### src/rtl/score_pkg.sv
// score_pkg
// Shared definitions for the score accumulator slice.
//   MAX_PTS       largest point value a single event can carry
//   team_w()      width of a team index for a given team count
//   hist_t        single-level undo record {team, applied delta, valid}
//   applied_delta saturated delta actually applied by a point event
package score_pkg;

    localparam int MAX_PTS = 3;

    // History fields are sized for the largest supported configuration;
    // the top level checks at elaboration that its parameters fit.
    localparam int HIST_TEAM_W  = 8;
    localparam int HIST_DELTA_W = 16;

    typedef struct packed {
        logic [HIST_TEAM_W-1:0]         team;
        logic signed [HIST_DELTA_W-1:0] delta;
        logic                           valid;
    } hist_t;

    function automatic int team_w(input int n_teams);
        int w;
        w = $clog2(n_teams);
        return (w < 1) ? 1 : w;
    endfunction

    // Delta that a saturating add/subtract really applies to 'cur'.
    // Storing this (not the requested value) makes undo an exact restore.
    function automatic int applied_delta(input int cur, input int pts,
                                         input logic sub, input int max_score);
        if (sub)
            return (pts > cur) ? -cur : -pts;
        else
            return (cur + pts > max_score) ? (max_score - cur) : pts;
    endfunction

endpackage

### src/rtl/score_channel.sv
// score_channel
// One saturating score register with its sticky saturation flag.
// Ports:
//   clk, rst     clock and asynchronous active-high reset
//   clr          synchronous clear of score and sat
//   en           apply a point event (val points, add or subtract)
//   sub          1 = subtract, 0 = add
//   val          points 0..MAX_PTS
//   force_en     undo: move the score back by force_delta
//   force_delta  signed delta previously applied to this channel
//   score        current score
//   sat          set when an add was clipped at MAX_SCORE
module score_channel
    import score_pkg::*;
#(
    parameter int SCORE_W   = 7,
    parameter int MAX_SCORE = 99
) (
    input  logic                           clk,
    input  logic                           rst,
    input  logic                           clr,
    input  logic                           en,
    input  logic                           sub,
    input  logic [1:0]                     val,
    input  logic                           force_en,
    input  logic signed [HIST_DELTA_W-1:0] force_delta,
    output logic [SCORE_W-1:0]             score,
    output logic                           sat
);

    localparam int RW = HIST_DELTA_W + 1;
    localparam logic [SCORE_W:0]         MAX_W = (SCORE_W+1)'(MAX_SCORE);
    localparam logic signed [RW-1:0]     MAX_R = RW'(MAX_SCORE);

    logic [SCORE_W:0]     wide;
    logic [SCORE_W:0]     val_w;
    logic [SCORE_W:0]     sum;
    logic signed [RW-1:0] restored;
    logic [SCORE_W-1:0]   next_score;
    logic                 clip;

    // Arithmetic is one bit wider than the register so an add past the
    // ceiling or a subtract below zero is seen and clamped, never wrapped.
    always_comb begin
        wide       = {1'b0, score};
        val_w      = (SCORE_W+1)'(val);
        sum        = wide + val_w;
        restored   = signed'(RW'(score)) - RW'(force_delta);
        next_score = score;
        clip       = 1'b0;
        if (force_en) begin
            if (restored < 0)
                next_score = '0;
            else if (restored > MAX_R)
                next_score = MAX_W[SCORE_W-1:0];
            else
                next_score = restored[SCORE_W-1:0];
        end else if (en) begin
            if (sub) begin
                if (wide < val_w)
                    next_score = '0;
                else
                    next_score = SCORE_W'(wide - val_w);
            end else if (sum > MAX_W) begin
                next_score = MAX_W[SCORE_W-1:0];
                clip       = 1'b1;
            end else begin
                next_score = sum[SCORE_W-1:0];
            end
        end
    end

    // sat is sticky: only reset or clear drop it, undo leaves it alone.
    always_ff @(posedge clk or posedge rst) begin
        if (rst) begin
            score <= '0;
            sat   <= 1'b0;
        end else if (clr) begin
            score <= '0;
            sat   <= 1'b0;
        end else begin
            score <= next_score;
            if (clip)
                sat <= 1'b1;
        end
    end

endmodule

### src/rtl/score_accumulator.sv
// score_accumulator
// Per-team saturating scores with add/correct events, single-level undo
// and a combinational leader/tie indication.
// Ports:
//   clk, rst    clock and asynchronous active-high reset
//   clr         synchronous clear of scores, sat flags and history
//   pts_valid   one-cycle point-event strobe
//   pts_team    target team index
//   pts_val     points 0..3
//   pts_sub     1 = subtract (correction), 0 = add
//   undo        one-cycle request to revert the last applied event
//   score       packed scores, team 0 in the LSBs
//   sat         sticky per-team saturation flags
//   ack, err    one-cycle pulses: request applied / rejected
//   lead        index of highest score, lowest index on ties
//   tie         top score shared by two or more teams
module score_accumulator
    import score_pkg::*;
#(
    parameter int  N_TEAMS   = 2,
    parameter int  SCORE_W   = 7,
    parameter int  MAX_SCORE = 99,
    localparam int TEAM_W    = team_w(N_TEAMS)
) (
    input  logic                       clk,
    input  logic                       rst,
    input  logic                       clr,
    input  logic                       pts_valid,
    input  logic [TEAM_W-1:0]          pts_team,
    input  logic [1:0]                 pts_val,
    input  logic                       pts_sub,
    input  logic                       undo,
    output logic [N_TEAMS*SCORE_W-1:0] score,
    output logic [N_TEAMS-1:0]         sat,
    output logic                       ack,
    output logic                       err,
    output logic [TEAM_W-1:0]          lead,
    output logic                       tie
);

    if (MAX_SCORE > (2**SCORE_W) - 1 || N_TEAMS < 2 ||
        TEAM_W > HIST_TEAM_W || SCORE_W >= HIST_DELTA_W) begin : g_param_check
        $error("score_accumulator: illegal parameter combination");
    end

    logic [SCORE_W-1:0] score_arr [N_TEAMS];
    logic [SCORE_W-1:0] cur_score;
    logic               team_ok;
    logic               evt_apply;
    logic               undo_apply;
    int                 pts_delta;
    hist_t              hist;

    // When the index width can encode more values than there are teams,
    // out-of-range indices must be rejected; otherwise every index is valid.
    if ((1 << TEAM_W) > N_TEAMS) begin : g_team_range
        assign team_ok = (pts_team < TEAM_W'(N_TEAMS));
    end else begin : g_team_full
        assign team_ok = 1'b1;
    end

    // A zero-point event is acknowledged but touches neither score nor history.
    assign evt_apply  = !clr && !undo && pts_valid && team_ok && (pts_val != 2'd0);
    assign undo_apply = !clr && undo && hist.valid;

    always_comb begin
        cur_score = '0;
        for (int i = 0; i < N_TEAMS; i++) begin
            if (pts_team == TEAM_W'(i))
                cur_score = score_arr[i];
        end
        pts_delta = applied_delta(int'(cur_score), int'(pts_val), pts_sub, MAX_SCORE);
    end

    for (genvar g = 0; g < N_TEAMS; g++) begin : g_chan
        score_channel #(
            .SCORE_W   (SCORE_W),
            .MAX_SCORE (MAX_SCORE)
        ) u_chan (
            .clk         (clk),
            .rst         (rst),
            .clr         (clr),
            .en          (evt_apply && (pts_team == TEAM_W'(g))),
            .sub         (pts_sub),
            .val         (pts_val),
            .force_en    (undo_apply && (hist.team == HIST_TEAM_W'(g))),
            .force_delta (hist.delta),
            .score       (score_arr[g]),
            .sat         (sat[g])
        );
        assign score[g*SCORE_W +: SCORE_W] = score_arr[g];
    end

    // Request priority is clr > undo > pts_valid. A point event that
    // collides with undo is dropped and reported, so ack and err can
    // both pulse in that cycle.
    always_ff @(posedge clk or posedge rst) begin
        if (rst) begin
            ack  <= 1'b0;
            err  <= 1'b0;
            hist <= '0;
        end else begin
            ack <= 1'b0;
            err <= 1'b0;
            if (clr) begin
                hist <= '0;
            end else if (undo) begin
                if (hist.valid) begin
                    ack        <= 1'b1;
                    hist.valid <= 1'b0;
                end else begin
                    err <= 1'b1;
                end
                if (pts_valid)
                    err <= 1'b1;
            end else if (pts_valid) begin
                if (team_ok) begin
                    ack <= 1'b1;
                    if (pts_val != 2'd0) begin
                        hist.team  <= HIST_TEAM_W'(pts_team);
                        hist.delta <= HIST_DELTA_W'(pts_delta);
                        hist.valid <= 1'b1;
                    end
                end else begin
                    err <= 1'b1;
                end
            end
        end
    end

    // Strict '>' keeps the lowest index on equal scores.
    always_comb begin
        logic [SCORE_W-1:0] best;
        int                 n_top;
        best = score_arr[0];
        lead = '0;
        for (int i = 1; i < N_TEAMS; i++) begin
            if (score_arr[i] > best) begin
                best = score_arr[i];
                lead = TEAM_W'(i);
            end
        end
        n_top = 0;
        for (int i = 0; i < N_TEAMS; i++) begin
            if (score_arr[i] == best)
                n_top++;
        end
        tie = (n_top >= 2);
    end

endmodule

### config.mk
export PLATFORM = ihp-sg13g2
export DESIGN_NAME = score_accumulator
export DESIGN_NICKNAME = d
export VERILOG_FILES = /design/src/rtl/score_pkg.sv /design/src/rtl/score_channel.sv /design/src/rtl/score_accumulator.sv
export SDC_FILE = /design/constraint.sdc
export NUM_CORES = 1
export LEC_CHECK = 0
export BUFFER_PORTS_ARGS = -buffer_cell sg13g2_buf_2
export CAP_MARGIN = 0
export CORE_MARGIN = 20
export CORE_UTILIZATION = 45
export CTS_CLUSTER_DIAMETER = 50
export DETAILED_ROUTE_END_ITERATION = 6
export PLACE_DENSITY_LB_ADDON = 0.08
export SLEW_MARGIN = 40
export SYNTH_ARGS = -nofsm -noshare
export SYNTH_HDL_FRONTEND = slang
export SYNTH_HIERARCHICAL = 1
export SYNTH_SLANG_ARGS = --single-unit
### constraint.sdc
create_clock -name clk -period 2.89 [get_ports clk]
set_input_delay 0.289 -clock clk [delete_from_list [all_inputs] [get_ports clk]]
set_output_delay 0.289 -clock clk [all_outputs]
set_load 0.01 [all_outputs]
==> out/metrics.yaml, run 1 <==
drt:
  drt_first_iter_violations: 231
  wl_mm: 14.79
  dr.pass1.iters: 4
  wire_per_inst_um: 23.97
  ant_nets: 0
  via_per_inst: 6.545
  route.detailed.drc: 0
  vias: 4038
setup_path:
  required_ns: 2.97
  cp_data_arrival_time_ns: 2.10
  critPathKind: "flip-flop to flip-flop"
  path_max_fanout: 7
  cp-end-kind: "flip-flop"
  reg2reg_from: "hist[2]"
  worst_setup_path_start_kind: "flip-flop"
  startpoint: "hist[2]"
power:
  p_sw_share_pct: 29.31
  p_comb_share_pct: 34.5
  power_frac_clock_pct: 14.4
  p_leak_nw: 459.0
  intPower_w: 0.0007247
  power.switching_w: 0.0003006
  ir_drop_uv: 1513
  p_per_area_nw_per_um2: 146.9
  p_seq_share_pct: 51.1
  p_total_w: 0.001026
grt:
  antenna_found_initial: 0
  grt_pass1_vias: 3923
  grt_pass1_wl_mm: 23.77
  grt_max_degree: 9
  grt_usage_pct: 7.664
  grt_overflow: 0
timing:
  slew_headroom_pct: 85.60
  finClkSkew_ns: 0.01124
  timing.fmax_mhz: 494.8
  period_share_pct: 69.94
  rsz0062_at_grt: "no"
  post-route-min-period_ns: 2.021
  hold_slack_ns: 0.2723
  drv_fanout: 0
  finalSetupTns_ns: 0
  worst-slew-pin-transition_ns: 0.3610
  hold_viol: 0
  setup_viol: 0
  finalMaxSlewViolations: 0
  fin_ws_ns: 0.8688
outcome:
  outcome: "complete, no violations"
clock_network:
  insertion_delay_ns: 0.20
  cts_setup_buffers: 0
  clkSinkCount: 26
  clockRootBuffer: "buf_4"
  cts_tree: "done"
  hold_buffers: 0
  clk_pin_slew_ns: 0.06
  cts_buffers: 5
  cts_max_level: 2
  cts_buffer_depth: 2
  cts_resized: 0
synthesis:
  netlist_instances: 552
  syn-num-nets: 561
  synth_cell_types: 37
  synth-seq-cells: 26
  yosysTopAreaCell: "dfrbpq_1"
  synth_top_area_share_pct: 19.50
  yosysWarnings: 5
  netlist_top_cells_area: "dfrbpq_1, nor2_1, nand2b_1"
  syn_area_um2: 6532
  yosysSeqAreaShare_pct: 19.50
  avgSynthCellArea_um2: 11.83
layout:
  final_layout_size_suffix_gt1_share_pct: 7.780
  n_fill_cell: 909
  layout.nets: 626
  area_growth_pct: 6.889
  diodes: 0
placement:
  pre_cts_slack_ns: 0.8878
  numPortBuffers: 28
  gp_congestion: 0.4765
  hpwlAfterDp_mm: 11.97
floorplanning:
  tap_cells: 0
  rows: 31
  core_area_um2: 14060
  io_pins: 29
  die_area_um2: 25750
  initial_core_util_pct: 46.45
  fp.dieW_um: 160.5
  die_h_um: 160.5
worst_hold_path:
  hp-class: "input pin to flip-flop"
  min_from: "clr"
job:
  maxCapViolCount: 0
==> per-stage QoR <==
step / area [µm²] / utilization, % / cells
after global routing: 6982 / 49.65 / 617
after detailed placement: 6898 / 49.06 / 610
after global placement: 6898 / 49.06 / 610
after CTS: 6982 / 49.65 / 617
after floorplan: 6532 / - / 552
final: 6982 / 49.65 / 617
==> area by class of cell <==
cell class	instances	area (µm²)	share of cell area (%)
sequential	26	1274	18.24
clock inverter	2	10.89	0.1559
inverter	31	179.6	2.573
multi-input combinational	480	4864	69.67
timing repair buffer	73	580.6	8.316
clock buffer	5	72.58	1.040
==> worst max-delay path, cell delays in order, from the launching register on <==
cell and delay (ns):
dfrbpq_1 0.26, nand2b_1 0.15, a221oi_1 0.26, o21ai_1 0.19, a21o_2 0.20, a21oi_1 0.10, mux2_2 0.20, a221oi_1 0.34
a21o_1 0.19
==> cells in the final DEF (no fill, tap or decap), types with 17 or more instances in the layout <==
cell      Yosys  layout
nor2_1       60      60
nand2_1      47      47
buf_1         5      45
nand2b_1     43      43
o21ai_1      40      40
a21oi_1      38      38
nor2b_1      32      32
inv_1        29      31
buf_2         3      28
dfrbpq_1     26      26
a21o_1       25      25
nand3_1      22      22
and2_1       21      21
a22oi_1      17      17
nor4_1       17      17
==> power by group through the flow <==
| stage | Combinational, W | Clock [W] | Sequential (W) |
|---|---|---|---|
| 2_1_floorplan | 0.000253 | 0 | 0.000539 |
| 3_3_place_gp | 0.000348 | 0 | 0.000530 |
| 3_5_place_dp | 0.000351 | 0 | 0.000531 |
| 4_1_cts | 0.000353 | 0.000153 | 0.000524 |
| 5_1_grt | 0.000391 | 0.000165 | 0.000526 |
| 6_report | 0.000354 | 0.000148 | 0.000524 |
==> metal layers <==
layer / vias to the layer above / global-route usage [%] / wire, µm
Metal4: 2 / 0 / 485
Metal5: - / 0 / 9
Metal3: 94 / 12.07 / 6378
Metal2: 1837 / 19.44 / 7917
Metal1: 2105 / - / -
==> cell families after synthesis <==
family,count (synthesis),share of synthesized area (%)
compound gates,137,22.30
xor+xnor,22,4.889
buf+inv,46,6.028
flops,26,19.50
mux,18,5.667
simple gates,303,41.62
==> Yosys cell counts <==
cell type and n:
nor2_1 60, nand2_1 47, nand2b_1 43, o21ai_1 40
a21oi_1 38, nor2b_1 32, inv_1 29, dfrbpq_1 26
a21o_1 25, nand3_1 22, and2_1 21, a22oi_1 17
nor4_1 17, mux2_1 14, xnor2_1 14, a221oi_1 13
nand4_1 12, nor3_1 11, or3_1 10, or2_1 8
xor2_1 8, and3_1 6, buf_1 5, and4_1 4
buf_4 4, or2_2 4, buf_2 3, nor2b_2 3
a21o_2 2, a21oi_2 2, buf_8 2, inv_4 2
mux2_2 2, mux4_1 2, nand3b_1 2, buf_16 1
or4_1 1
==> state kept, by name (all words and copies together), names as in the netlist <==
register / count
hist: 8
err: 1
g_chan.u_chan/sat: 2
ack: 1
g_chan.u_chan/score: 14
==> worst paths after layout <==
path / to / slack (ns) / cells after the start
worst min register to register: g_chan[0].u_chan/sat / 0.31 / 2
worst max-delay path: g_chan[1].u_chan/score[4] / 0.87 / 8
max in group asynchronous: hist[1] / 2.20 / 3
worst min-delay path: g_chan[0].u_chan/sat / 0.27 / 2
min in group asynchronous: err / 0.38 / 2
worst max register to register: g_chan[1].u_chan/score[4] / 0.87 / 8
Power figures use the tool's default switching activity.
==> run 2: changes to the inputs <==
clock period = 1.7 ns   (was 2.89 ns; I/O delays follow)
==> out/metrics.yaml, run 2 (synthesis results as in run 1) <==
clock_network:
  clockRootBuffer: "buf_4"
  cts_buffers: 5
  clkSinkCount: 26
  cts_buffer_depth: 2
  cts_tree: "done"
  clk_pin_slew_ns: 0.05
  insertion_delay_ns: 0.20
  cts_max_level: 2
floorplanning:
  die_h_um: 160.5
  rows: 31
  initial_core_util_pct: 46.45
  tap_cells: 0
  io_pins: 29
  core_area_um2: 14060
  die_area_um2: 25750
  fp.dieW_um: 160.5
drt:
  dr.pass1.iters: 4
  wl_mm: 15.91
  highest_layer: "Metal4"
  wire_per_inst_um: 23.39
  wl_metal4_um: 645
  ant_nets: 0
  wl_metal3_mm: 6.548
  routedLengthmetal2_mm: 8.711
  drt_first_iter_violations: 207
  via_per_inst: 6.206
  vias: 4220
  route.detailed.drc: 0
power:
  p_per_area_nw_per_um2: 242.5
  p_leak_nw: 430.3
  ir_drop_uv: 3461
  p_total_w: 0.001845
layout:
  seq_area_um2: 1290
  mostFrequentLayoutCell: "buf_1"
  n_fill_cell: 863
  diodes: 0
  fin_area_um2: 7608
  layout.nets: 689
  final_layout_size_suffix_gt1_share_pct: 12.94
  largest_reg_flops: 14
  layout_common_cells: "buf_1, nor2_1, nand2_1, buf_2, nand2b_1"
  fin_util_pct: 54.10
  regMostFlops: "g_chan.u_chan/score"
  multi_input_comb_area_um2: 4919
  reg_top3: "g_chan.u_chan/score (14), hist (8), g_chan.u_chan/sat (2)"
  area_growth_pct: 16.47
outcome:
  violations: "setup timing"
  outcome: "complete, but fails checks"
grt:
  grt_usage_pct: 8.035
  grt_overflow: 0
  antenna_found_initial: 0
  grt_pass1_wl_mm: 24.61
  grt_max_degree: 9
  grt_pass1_vias: 3913
job:
  maxCapViolCount: 0
setup_path:
  worst_setup_path_start_kind: "flip-flop"
  critPathKind: "flip-flop to flip-flop"
  required_ns: 1.78
  reg2reg_depth: 11
  path_max_fanout: 7
  cp_data_arrival_time_ns: 1.79
  cp-end-kind: "flip-flop"
timing:
  timing.fmax_mhz: 587.1
  slew_headroom_pct: 88.33
  rsz0062_at_grt: "yes"
  finClkSkew_ns: 0.003723
  period_share_pct: 100.2
  hold_slack_ns: 0.2240
  worst-slew-pin-transition_ns: 0.2926
  finalMaxSlewViolations: 0
  setup_viol: 2
  hold_viol: 0
  post-route-min-period_ns: 1.703
  drv_fanout: 0
  fin_ws_ns: -0.003427
placement:
  placed_area_um2: 7357
  numPortBuffers: 28
  gp_congestion: 0.4812
  hpwlAfterDp_mm: 13.10
  pre_cts_slack_ns: -0.005148
worst_hold_path:
  hp-class: "input pin to flip-flop"
  hold_depth: 3
[run 2: cell types whose count changed in the layout (fill, tap and decap cells not counted), sizes merged]
cell,before,now
buf,78,141
[run 2: critical path, stage by stage (launching register included)]
cell and delay [ns]:
dfrbpq_2 0.22, nand2b_1 0.10, a221oi_1 0.18, buf_2 0.13, o21ai_1 0.09, a21o_2 0.17, buf_2 0.10, nand3_1 0.05
nand4_1 0.15, a221oi_1 0.15, buf_2 0.15, a21o_1 0.11
[run 2: final timing paths]
kind	slack (ns)	endpoint	from
max	-0.003	g_chan[1].u_chan/score[4]	hist[2]
min	0.22	err	pts_valid
max reg2reg	-0.003	g_chan[1].u_chan/score[4]	hist[2]
min reg2reg	0.32	g_chan[1].u_chan/sat	g_chan[1].u_chan/sat
max in group asynchronous	1.14	hist[13]	rst
min in group asynchronous	0.27	hist[0]	rst
[run 2: area by class of cell]
cell class	count	area share (%)
timing repair buffer	136	14.93
inverter	31	2.361
multi-input combinational	480	64.66
sequential	26	16.96
clock buffer	5	0.9540
clock inverter	2	0.1431
[run 2: per-layer routing]
layer / track usage, % / up-vias
Metal2: 21.17 / 1869
Metal4: 0.1231 / 0
Metal1: - / 2227
Metal3: 11.96 / 124
Metal5: 0 / -
[run 2: what timing repair did]
item,CTS,global route
setup buffers,0,11
resized for setup,1,22
hold buffers,0,0
setup endpoints to repair,5,12
pin swaps,0,11
[run 2: power by group]
part | switching [W] | internal, W
logic | 0.000381 | 0.000320
registers | 0.0000237 | 0.000863
clock network | 0.000143 | 0.000113
[run 2: metrics by stage]
stage / cells / TNS, ns
after CTS: 669 / 0
after global placement: 662 / 0
after global routing: 680 / -0.2519
final: 680 / -0.003701
after floorplan: 552 / -0.08132
after detailed placement: 662 / -0.005148
==> run 3: changes to the inputs <==
ABC_AREA = 1   (was default)
==> out/metrics.yaml, run 3 <==
timing:
  finalMaxSlewViolations: 0
  drv_fanout: 0
  hold_slack_ns: 0.1498
  rsz0062_at_grt: "yes"
  timing.fmax_mhz: 588.8
  slew_headroom_pct: 87.38
  finClkSkew_ns: 0.006647
  finalSetupTns_ns: 0
  period_share_pct: 99.90
  post-route-min-period_ns: 1.698
  hold_viol: 0
  worst-slew-pin-transition_ns: 0.3165
  setup_viol: 0
setup_path:
  reg2reg_depth: 12
  required_ns: 1.77
  worst_setup_path_start_kind: "flip-flop"
  r2r_slack_ns: 0.002
  path_max_fanout: 7
  startpoint: "g_chan[0].u_chan/score[1]"
  crit_end: "g_chan[0].u_chan/score[3]"
  reg2reg_from: "g_chan[0].u_chan/score[1]"
  cp-end-kind: "flip-flop"
  cp_data_arrival_time_ns: 1.77
  r2r_end: "g_chan[0].u_chan/score[3]"
  critPathKind: "flip-flop to flip-flop"
placement:
  hpwlAfterDp_mm: 10.78
  placed_area_um2: 6414
  dp.cells: 632
  numPortBuffers: 28
  gp_congestion: 0.4952
grt:
  grt_max_degree: 9
  antenna_found_initial: 0
  grt_pass1_wl_mm: 20.99
  grt_usage_pct: 7.486
  grt_pass1_vias: 3588
  grt_overflow: 0
synthesis:
  yosysTopAreaCell: "dfrbpq_1"
  yosysSeqAreaShare_pct: 21.73
  netlist_top_cells_area: "dfrbpq_1, nand2_1, nor2_1"
  synth_cell_types: 30
  yosysMostFrequentCell: "nand2_1"
  synth-seq-cells: 26
  yosysWarnings: 5
  netlist_instances: 561
  syn_area_um2: 5861
  synth_flop_cell: "dfrbpq_1"
  yosys-top-cells-count: "nand2_1, inv_1, nor2_1"
  syn-num-nets: 570
  synth_top_area_share_pct: 21.73
  avgSynthCellArea_um2: 10.45
clock_network:
  cts_tree: "done"
  clockRootBuffer: "buf_4"
  cts_buffers: 5
  insertion_delay_ns: 0.20
  clkSinkCount: 26
  hold_buffers: 0
  cts_max_level: 2
  cts_buffer_depth: 2
  clk_pin_slew_ns: 0.05
power:
  p_seq_share_pct: 43.9
  power_frac_clock_pct: 12.5
  p_sw_share_pct: 35.67
  p_total_w: 0.002128
  ir_drop_uv: 6857
  p_per_area_nw_per_um2: 303.9
  p_comb_share_pct: 43.6
  p_leak_nw: 361.9
  intPower_w: 0.001368
  power.switching_w: 0.0007589
floorplanning:
  rows: 29
  initial_core_util_pct: 47.00
  tap_cells: 0
  fp.dieW_um: 154.1
  io_pins: 29
  die_area_um2: 23750
  die_h_um: 154.1
  core_area_um2: 12470
outcome:
  outcome: "complete, no violations"
job:
  maxCapViolCount: 0
layout:
  reg_top3: "g_chan.u_chan/score (14), hist (8), g_chan.u_chan/sat (2)"
  n_fill_cell: 784
  area_growth_pct: 19.47
  regMostFlops: "g_chan.u_chan/score"
  layout_common_cells: "nand2_1, inv_1, buf_1"
  fin_cells: 682
  mostFrequentLayoutCell: "nand2_1"
  diodes: 0
  final_layout_size_suffix_gt1_share_pct: 20.82
  fin_area_um2: 7002
  largest_reg_flops: 14
  layout.nets: 690
drt:
  ant_nets: 0
  via_per_inst: 5.622
  vias: 3834
  dr.pass1.iters: 4
  wire_per_inst_um: 20.49
  drt_first_iter_violations: 207
  wl_mm: 13.97
  route.detailed.drc: 0
worst_hold_path:
  hp-class: "input pin to flip-flop"
## run 3: through the flow
step,setup slack (ns),utilization [%]
global route,-0.1431,56.15
detailed placement,-0.03976,51.43
floorplan,0.1528,-
finish,0.001654,56.15
CTS,0.004145,52.32
global placement,0.003563,51.43
## run 3: critical path: stages (launching register included)
cell	delay, ns
dfrbpq_2	0.23
xor2_1	0.19
nand2_1	0.09
o21ai_1	0.09
nand3_1	0.24
buf_1	0.12
nand2_1	0.07
nand4_1	0.14
nand2_1	0.07
nor2_2	0.06
nor3_1	0.10
o21ai_1	0.09
a21oi_1	0.09
## run 3: layer usage
| layer | up-vias | global-route usage, % | wire, µm |
|---|---|---|---|
| Metal1 | 2037 | - | - |
| Metal2 | 1684 | 18.16 | 7137 |
| Metal5 | - | 0 | 0 |
| Metal3 | 113 | 12.43 | 6046 |
| Metal4 | 0 | 0.01936 | 787 |
## run 3: what timing repair did
action                     CTS  global route
resized for setup            3            46
pin swaps                    2            40
setup buffers                2            41
cloned                       0             0
setup endpoints to repair   13            17
## run 3: layout make-up
cell class	count	area [µm²]	area share, %
inverter	93	547.9	7.826
sequential	26	1288	18.40
multi-input combinational	441	4150	59.26
clock inverter	2	10.89	0.1555
timing repair buffer	114	925.3	13.22
clock buffer	6	79.83	1.140
## run 3: power by group through the flow
stage               clock, W  combinational, W  sequential [W]
global route        0.000294           0.00103        0.000940
detailed placement         0          0.000798        0.000945
finish              0.000266          0.000928        0.000934
floorplan                  0          0.000557        0.000956
CTS                 0.000275          0.000805        0.000935
global placement           0          0.000790        0.000943
## run 3: how the worst min path moves through the flow
stage               slack (ns)  depth (start not counted)    start                    to
finish                    0.15                          3     undo                   err
detailed placement        0.28                          1  hist[0]                   err
global placement          0.28                          1  hist[0]                   err
floorplan                 0.22                          1      clr  g_chan[0].u_chan/sat
global route              0.14                          3     undo                   err
CTS                       0.14                          3     undo                   err
## run 3: kinds of logic after synthesis
| logic type | count (synthesis) | share of synthesized area, % |
|---|---|---|
| AND/OR/NAND/NOR | 328 | 46.87 |
| flip-flops | 26 | 21.73 |
| AO/OA/AOI/OAI | 86 | 14.70 |
| XOR/XNOR | 27 | 6.687 |
| buffers and inverters | 94 | 10.00 |
